==> src/rtl/ks_pkg.sv <==
// ks_pkg: shared types and helpers for the Kogge-Stone word sequencer
package ks_pkg;
  typedef enum logic {S_FIRST, S_MID} ks_seq_state_t;
  function automatic int ks_cnt_w(input int n);
    return (n > 1) ? $clog2(n) : 1;
  endfunction
endpackage

==> src/rtl/kogge_stone.sv <==
// kogge_stone: combinational parallel-prefix adder with carry-in and carry-out
module kogge_stone #(
  parameter int DATA_WIDTH = 8
) (
  input  logic [DATA_WIDTH-1:0] a_i,
  input  logic [DATA_WIDTH-1:0] b_i,
  input  logic                  c_i,
  output logic [DATA_WIDTH-1:0] sum_o,
  output logic                  c_o
);
  logic [DATA_WIDTH-1:0] g, p, gn, pn, cy;
  // prefix tree: after the last level g[i]/p[i] cover bits 0..i, then fold in the carry-in
  always_comb begin
    g = a_i & b_i;
    p = a_i ^ b_i;
    gn = '0;
    pn = '0;
    for (int d = 1; d < DATA_WIDTH; d = d * 2) begin
      gn = g;
      pn = p;
      for (int i = d; i < DATA_WIDTH; i++) begin
        gn[i] = g[i] | (p[i] & g[i-d]);
        pn[i] = p[i] & p[i-d];
      end
      g = gn;
      p = pn;
    end
    cy = g | (p & {DATA_WIDTH{c_i}});
  end
  assign sum_o = a_i ^ b_i ^ {cy[DATA_WIDTH-2:0], c_i};
  assign c_o = cy[DATA_WIDTH-1];
endmodule

==> src/rtl/ks_word_sequencer.sv <==
// ks_word_sequencer: WORDS x DATA_WIDTH adder streaming LSW first through one kogge_stone; KS_SEQ_SUB_EN adds sub_i (subtract)
module ks_word_sequencer
  import ks_pkg::*;
#(
  parameter int DATA_WIDTH = 8,
  parameter int WORDS = 4
) (
  input  logic                  clk_i,
  input  logic                  rst_ni,
  input  logic                  in_valid_i,
  output logic                  in_ready_o,
  input  logic [DATA_WIDTH-1:0] a_i,
  input  logic [DATA_WIDTH-1:0] b_i,
  input  logic                  c_i,
`ifdef KS_SEQ_SUB_EN
  input  logic                  sub_i,
`endif
  output logic                  out_valid_o,
  input  logic                  out_ready_i,
  output logic [DATA_WIDTH-1:0] sum_o,
  output logic                  out_last_o,
  output logic                  c_o,
  output logic                  busy_o
);
  localparam int BW = ks_cnt_w(WORDS);
  localparam logic [BW-1:0] LAST_BEAT = BW'(WORDS - 1);
  ks_seq_state_t state_q, state_d;
  logic [BW-1:0] beat_q, beat_d;
  logic carry_q, accept, last, sub, add_c, add_co;
  logic [DATA_WIDTH-1:0] add_b, add_sum;
`ifdef KS_SEQ_SUB_EN
  logic sub_q;
  assign sub = (state_q == S_FIRST) ? sub_i : sub_q;
  // the operation kind is captured on the first beat and held until the last
  always_ff @(posedge clk_i or negedge rst_ni)
    if (!rst_ni) sub_q <= 1'b0;
    else if (accept && state_q == S_FIRST) sub_q <= sub_i;
`else
  assign sub = 1'b0;
`endif
  assign in_ready_o = !out_valid_o || out_ready_i;
  assign accept = in_valid_i && in_ready_o;
  assign last = (WORDS == 1) || (state_q == S_MID && beat_q == LAST_BEAT);
  assign busy_o = state_q == S_MID;
  assign add_b = b_i ^ {DATA_WIDTH{sub}};
  assign add_c = (state_q == S_MID) ? carry_q : (sub | c_i);
  kogge_stone #(.DATA_WIDTH(DATA_WIDTH)) u_add (
    .a_i  (a_i),
    .b_i  (add_b),
    .c_i  (add_c),
    .sum_o(add_sum),
    .c_o  (add_co)
  );
  // next state: an accepted last beat returns to S_FIRST, anything else lands in S_MID
  always_comb begin
    state_d = state_q;
    beat_d = beat_q;
    if (accept) begin
      state_d = last ? S_FIRST : S_MID;
      beat_d = last ? '0 : beat_q + 1'b1;
    end
  end
  // FSM and beat counter registers
  always_ff @(posedge clk_i or negedge rst_ni)
    if (!rst_ni) begin
      state_q <= S_FIRST;
      beat_q <= '0;
    end else begin
      state_q <= state_d;
      beat_q <= beat_d;
    end
  // inter-word carry plus the single-entry output register
  always_ff @(posedge clk_i or negedge rst_ni)
    if (!rst_ni) begin
      carry_q <= 1'b0;
      out_valid_o <= 1'b0;
      sum_o <= '0;
      c_o <= 1'b0;
      out_last_o <= 1'b0;
    end else if (accept) begin
      carry_q <= add_co;
      out_valid_o <= 1'b1;
      sum_o <= add_sum;
      c_o <= add_co;
      out_last_o <= last;
    end else if (out_ready_i) begin
      out_valid_o <= 1'b0;
    end
endmodule

==> config.mk <==
export PLATFORM = asap7
export DESIGN_NAME = ks_word_sequencer
export DESIGN_NICKNAME = d
export VERILOG_FILES = /design/src/rtl/ks_pkg.sv /design/src/rtl/kogge_stone.sv /design/src/rtl/ks_word_sequencer.sv
export SDC_FILE = /design/constraint.sdc
export NUM_CORES = 1
export LEC_CHECK = 0
export ABC_CLOCK_PERIOD_IN_PS = 729
export BUFFER_PORTS_ARGS = -buffer_cell BUFx2_ASAP7_75t_R
export CORE_MARGIN = 1
export CORE_UTILIZATION = 40
export CORNER = TC
export CTS_CLUSTER_DIAMETER = 50
export CTS_CLUSTER_SIZE = 12
export DETAILED_ROUTE_END_ITERATION = 10
export GPL_TIMING_DRIVEN = 0
export MAX_ROUTING_LAYER = M5
export PLACE_DENSITY_LB_ADDON = 0.15
export SYNTH_ARGS = -nofsm -noshare
export SYNTH_HDL_FRONTEND = slang
export SYNTH_SLANG_ARGS = --single-unit
==> constraint.sdc <==
# times in ps, capacitances in fF
create_clock -name clk_i -period 729 [get_ports clk_i]
set_clock_uncertainty 15 [all_clocks]
set_input_delay 218.7 -clock clk_i [delete_from_list [all_inputs] [get_ports clk_i]]
set_output_delay 218.7 -clock clk_i [all_outputs]
set_load 0.5 [all_outputs]
==> flow_metrics.tcl, run 1 <==
set metrics [dict create \
    clock_latency_ps 42 \
    dp_slack_ps 197.6 \
    die_w_um 8.383 \
    setup_ws_ps 197.6 \
    yosysSeqAreaShare_pct 32.56 \
    core-area_um2 39.23 \
    start_util_pct 41.54 \
    numCtsBuffers 3 \
    wl_m2_um 117 \
    maxCapViolCount 0 \
    antennaDiodeCount 0 \
    netlist_instances 118 \
    crit_path_start_kind "input pin" \
    rsz0062_at_grt "no" \
    cts_tree "built" \
    utilization_pct 53.55 \
    drive_gt1_share_pct 51.79 \
    clk_pin_slew_worst_paths_ps 26 \
    die-area_um2 70.27 \
    path_class "in -> out" \
    min_period_ps 531.4 \
    seqCellArea_um2 5.307 \
    synth-seq-cells 14 \
    nFillCells 228 \
    grt_pass1_wl_um 508 \
    max-slew-margin-rel_pct 80.91 \
    period_share_pct 72.90 \
    path_max_fanout 3 \
    portBuffers 33 \
    drc_errors 0 \
    hpwlAfterDp_um 262.3 \
    setup_violations 0 \
    maxSlewViolCount 0 \
    grt-ovfl-total 0 \
    tightest_slew_ps 61.07 \
    ios 34 \
    setup_tns_ps 0 \
    wl_m4_um 14 \
    fp.dieH_um 8.383 \
    viasPerCell 5.612 \
    syn_area_per_cell_um2 0.1381 \
    dr.pass1.iters 3 \
    ant_nets 0 \
    post-place-cells 210 \
    cellLeakagePower_nw 13.94 \
    netlist_top_cells_area "DFFASRHQNx1 (33%), XOR2x2 (7.9%), AO21x1 (5.4%)" \
    fmax_ghz 1.882 \
    synth.distinct_cells 29 \
    cts_setup_buffers 0 \
    root_buffer "BUFx2" \
    area_growth_pct 28.89 \
    ctsResizeCount 0 \
    grt_max_degree 15 \
    instances_no_fill 214 \
    vdd_ir_drop_max_uv 1065 \
    m3WireLength_um 148 \
    crit_path_end_kind "primary output" \
    grt_pass1_vias 1187 \
    multi_input_area_um2 10.02 \
    power_density_nw_per_um2 4637 \
    hold_viol 0 \
    wl_per_cell_um 1.407 \
    grt_usage_pct 7.534 \
    cts_sinks 14 \
    hold_path.class "reg -> reg" \
    required_ps 495 \
    synth_warnings 1 \
    ctsHoldBuffers 0 \
    layout.nets 191 \
    gp_congestion 0.5503 \
    clock_path_buffers 2 \
    htreeDepth 1 \
    fp-row-count 23 \
    synth_area_leader_cell "DFFASRHQNx1" \
    arrival_ps 298 \
    netlist.area_leader.share_pct 32.56 \
    syn_area_um2 16.30 \
    wirelength_um 301 \
    status "finished, final reports clean" \
    dr_total_vias 1201 \
    initialDrtViolationCount 7 \
]
-- placed cells by master (no fill, tap or decap) --
cell type    instances
AND2x4               1
NOR2x1               4
AND4x2               1
OR4x1                2
AO22x1               2
AOI22x1              1
BUFx3                2
OA211x2              4
AO21x1              10
AND2x2               9
BUFx2               38
NAND2x1              5
AOI211x1             3
BUFx8                1
AO221x1              2
MAJx2                3
OA21x2               5
OR3x1                1
TIEHIx1             14
AOI221x1             1
OR2x2                6
OR4x2                2
AND3x1               5
XOR2x2               8
FAx1                 1
INVx1               14
OA31x2               3
XNOR2x2              4
DFFASRHQNx1         14
OAI21x1              2
-- cell families after synthesis --
group                      Yosys count  synth area share, %
DFF                                 14                32.56
adders and majority gates            4                3.667
other                                1               0.2683
xor gates and xnor gates            12                11.81
AOI/OAI and AO/OA                   33                25.58
and+or+nand+nor                     36                20.39
buffers and inverters               18                5.725
-- path summary, 6_finish.rpt --
check | start | endpoint | slack [ps] | cells after the start
hold reg to reg | out_last_o$_DFFE_PN0P_ | out_last_o$_DFFE_PN0P_ | 41 | 1
hold / removal | out_last_o$_DFFE_PN0P_ | out_last_o$_DFFE_PN0P_ | 41 | 1
min in group asynchronous | rst_ni | sum_o[0]$_DFFE_PN0P_ | 159 | 1
setup / recovery | out_ready_i | in_ready_o | 198 | 4
setup reg to reg | busy_o$_DFFE_PN0P_ | sum_o[3]$_DFFE_PN0P_ | 395 | 8
max in group asynchronous | rst_ni | carry_q$_DFFE_PN0P_ | 519 | 1
-- routing by layer --
metal / track usage [%] / part of all wire (%) / vias up
M6: - / 0 / 0
M4: 0.6603 / 4.7 / 20
M5: 3.151 / 6.6 / 0
M7: - / 0 / -
M2: 12.73 / 39 / 634
M3: 11.70 / 49 / 58
M1: - / - / 489
-- synth_stat cells (all sizes together) --
cell type  count
DFFASRHQN     14
INV           14
AND2          10
AO21          10
XOR2           8
OR2            6
AND3           5
NAND2          5
OA21           5
BUF            4
NOR2           4
OA211          4
OR4            4
XNOR2          4
AOI211         3
MAJ            3
OA31           3
AO221          2
AO22           2
OAI21          2
AND4           1
AOI221         1
AOI22          1
FA             1
OR3            1
TIEHI          1
-- critical path, stage by stage --
cell and delay [ps]:
BUFx2 17, OR2x2 22, BUFx3 20, BUFx2 19
-- state kept, by name (all words and copies together) (netlist names) --
name         count
out_last_o       1
busy_o           1
carry_q          1
out_valid_o      1
beat_q           2
sum_o            8
-- layout make-up --
class	count	share of cell area, %
Clock buffer	4	1.874
Timing Repair Buffer	33	11.45
Multi-Input combinational cell	85	47.68
Buffer	4	1.527
Sequential cell	14	25.26
Inverter	14	2.915
Tap cell	46	6.384
Tie cell	14	2.915
-- report_power, final --
part / switching [W] / internal [W]
Combinational: 0.0000182 / 0.0000260
Clock: 0.00000726 / 0.00000880
Sequential: 0.00000582 / 0.0000313
Total: 0.0000313 / 0.0000661
-- metrics by stage --
stage	cell area (um^2)	hold WS, ps	total power (W)
CTS	21.01	40.83	0.00009826
floorplan	16.87	39.73	0.00006946
detailed placement	20.62	42.20	0.00008259
global route	21.01	43.25	0.0001016
finish	21.01	40.91	0.00009742
global placement	20.62	41.50	0.00008166
No activity file was read; power rests on OpenSTA's default activity.
==> run 2: changes to the inputs <==
--- a/config.mk
+++ b/config.mk
@@ -5,7 +5,8 @@
 export SDC_FILE = /design/constraint.sdc
 export NUM_CORES = 1
 export LEC_CHECK = 0
-export ABC_CLOCK_PERIOD_IN_PS = 729
+export ABC_AREA = 1
+export ABC_CLOCK_PERIOD_IN_PS = 520
 export BUFFER_PORTS_ARGS = -buffer_cell BUFx2_ASAP7_75t_R
 export CORE_MARGIN = 1
 export CORE_UTILIZATION = 40
==> constraint.sdc (replaced) <==
# times in ps, capacitances in fF
create_clock -name clk_i -period 520 [get_ports clk_i]
set_clock_uncertainty 15 [all_clocks]
set_input_delay 156 -clock clk_i [delete_from_list [all_inputs] [get_ports clk_i]]
set_output_delay 156 -clock clk_i [all_outputs]
set_load 0.5 [all_outputs]
==> flow_metrics.tcl, run 2 <==
set metrics [dict create \
    status "finished, final reports clean" \
    grt_pass1_vias 1178 \
    grt_usage_pct 6.558 \
    portBuffers 33 \
    cts_tree "built" \
    grt_pass1_wl_um 491 \
    ys_top_cells_by_count "INVx1 (21), NAND2x1 (18), NOR2x1 (15)" \
    viasPerCell 5.091 \
    power.internal_w 0.00007562 \
    numCtsBuffers 3 \
    seqCellArea_um2 5.307 \
    rsz0062_at_grt "no" \
    grt_max_degree 15 \
    switching_share_pct 37.63 \
    largest_register_ffs 8 \
    htreeDepth 1 \
    core-area_um2 42.34 \
    die-area_um2 73.43 \
    min_period_ps 395.3 \
    final_cell_mix "BUFx2 (36), INVx1 (21), NAND2x1 (18)" \
    ctsResizeCount 0 \
    die_w_um 8.569 \
    clock_path_buffers 2 \
    crit_path_start_kind "input pin" \
    cts_setup_buffers 0 \
    power_density_nw_per_um2 5548 \
    period_share_pct 76.03 \
    vdd_ir_drop_max_uv 923.6 \
    max-slew-margin-rel_pct 78.10 \
    final_area_um2 21.86 \
    antennaDiodeCount 0 \
    ctsHoldBuffers 0 \
    path_class "in -> out" \
    ios 34 \
    synth_area_leader_cell "DFFASRHQNx1" \
    syn_area_per_cell_um2 0.1298 \
    syn_area_um2 17.26 \
    top_register "sum_o" \
    pwr-share-clk_pct 13.0 \
    start_util_pct 40.77 \
    required_ps 349 \
    netlist.area_leader.share_pct 30.74 \
    tightest_slew_ps 70.08 \
    wl_per_cell_um 1.196 \
    p_switching_w 0.00004562 \
    root_buffer "BUFx2" \
    place_area_um2 21.64 \
    arrival_ps 224 \
    synthArstFlopShare_pct 100.0 \
    layout.nets 206 \
    path_max_fanout 2 \
    fmax_ghz 2.530 \
    largestRegisters "sum_o (8), beat_q (2)" \
    fp-row-count 24 \
    setup_tns_ps 0 \
    clock_latency_ps 42 \
    yosysSeqAreaShare_pct 30.74 \
    hold_viol 0 \
    netlist_instances 133 \
    fp.dieH_um 8.569 \
    cts_sinks 14 \
    synth_warnings 1 \
    setup_violations 0 \
    area_growth_pct 26.60 \
    initialDrtViolationCount 6 \
    nFillCells 248 \
    hold_path.class "reg -> reg" \
    synth-seq-cells 14 \
    power_frac_seq_pct 37.1 \
    crit_path_end_kind "primary output" \
    ant_nets 0 \
    netlist_top_cells_area "DFFASRHQNx1 (31%), NAND2x1 (9.1%), XNOR2x2 (8.4%)" \
    power_frac_comb_pct 49.9 \
    yosysMostFrequentCell "INVx1" \
    wirelength_um 275 \
    ys.flop_type "DFFASRHQNx1" \
    cellLeakagePower_nw 13.38 \
    dr_total_vias 1171 \
    dr.pass1.iters 2 \
    hpwlAfterDp_um 246.8 \
    gp_congestion 0.4978 \
    maxCapViolCount 0 \
    holdWs_ps 43.86 \
    multi_input_area_um2 10.66 \
    final_common_cell "BUFx2" \
    synth.distinct_cells 23 \
    drc_errors 0 \
    maxSlewViolCount 0 \
    grt-ovfl-total 0 \
    drive_gt1_share_pct 34.07 \
    clk_pin_slew_worst_paths_ps 24 \
]
## run 2: cell count changes after synthesis, sizes merged, moves of 4 or more
cell / change
INV: +8
OAI21: +10
XNOR2: +8
AO21: -4
NAND2: +15
AND2: -6
NOR2: +13
OR2: -5
AOI21: +11
OR4: -4
OA21: -5
## run 2: layer usage
layer / wire, um / GRT usage [%]
M3: 133 / 9.873
M4: 10 / 0.7131
M6: 0 / -
M5: 15 / 2.644
M7: 0 / -
M2: 116 / 11.33
## run 2: kinds of logic after synthesis
logic type / count (synthesis) / synth area share, %
XOR/XNOR: 18 / 17.15
buffers and inverters: 24 / 7.264
other: 1 / 0.2534
AO/OA/AOI/OAI: 30 / 19.26
adder cells (fa/ha/maj): 1 / 1.182
AND/OR/NAND/NOR: 45 / 24.16
flip-flops: 14 / 30.74
## run 2: worst paths after layout
path,startpoint,to,slack [ps],cells after the start
worst max-delay path,out_ready_i,in_ready_o,125,4
worst min-delay path,out_last_o$_DFFE_PN0P_,out_last_o$_DFFE_PN0P_,44,1
worst max register to register,busy_o$_DFFE_PN0P_,sum_o[5]$_DFFE_PN0P_,220,9
worst min register to register,out_last_o$_DFFE_PN0P_,out_last_o$_DFFE_PN0P_,44,1
max in group asynchronous,rst_ni,carry_q$_DFFE_PN0P_,373,1
min in group asynchronous,rst_ni,sum_o[5]$_DFFE_PN0P_,98,1
## run 2: final cells by class
type                       instances  area share (%)
tie                               14           2.802
sequential                        14           24.28
inverter                          22           4.536
buffer                             2           1.201
multi-input combinational         94           48.77
tap                               48           6.404
timing repair buffer              33           11.01
clock buffer                       3           1.001
## run 2: power by group through the flow
stage / clock (W) / sequential [W] / combinational (W)
6_report: 0.0000158 / 0.0000450 / 0.0000605
5_1_grt: 0.0000168 / 0.0000455 / 0.0000641
4_1_cts: 0.0000159 / 0.0000451 / 0.0000611
3_5_place_dp: 0 / 0.0000460 / 0.0000610
3_3_place_gp: 0 / 0.0000458 / 0.0000602
2_1_floorplan: 0 / 0.0000453 / 0.0000452
## run 2: through the flow
stage / cells / worst slack [ps] / utilization, % / total power [W]
3_5_place_dp: 227 / 124.8 / 51.10 / 0.0001070
2_1_floorplan: 146 / 159.9 / - / 0.00009053
3_3_place_gp: 227 / 127.2 / 51.10 / 0.0001060
6_report: 230 / 124.7 / 51.62 / 0.0001213
4_1_cts: 230 / 124.8 / 51.62 / 0.0001221
5_1_grt: 230 / 122.2 / 51.62 / 0.0001264
## run 2: worst max-delay path, cell delays in order
cell	delay [ps]
BUFx2	15
INVx1	16
NAND2x2	15
BUFx2	21
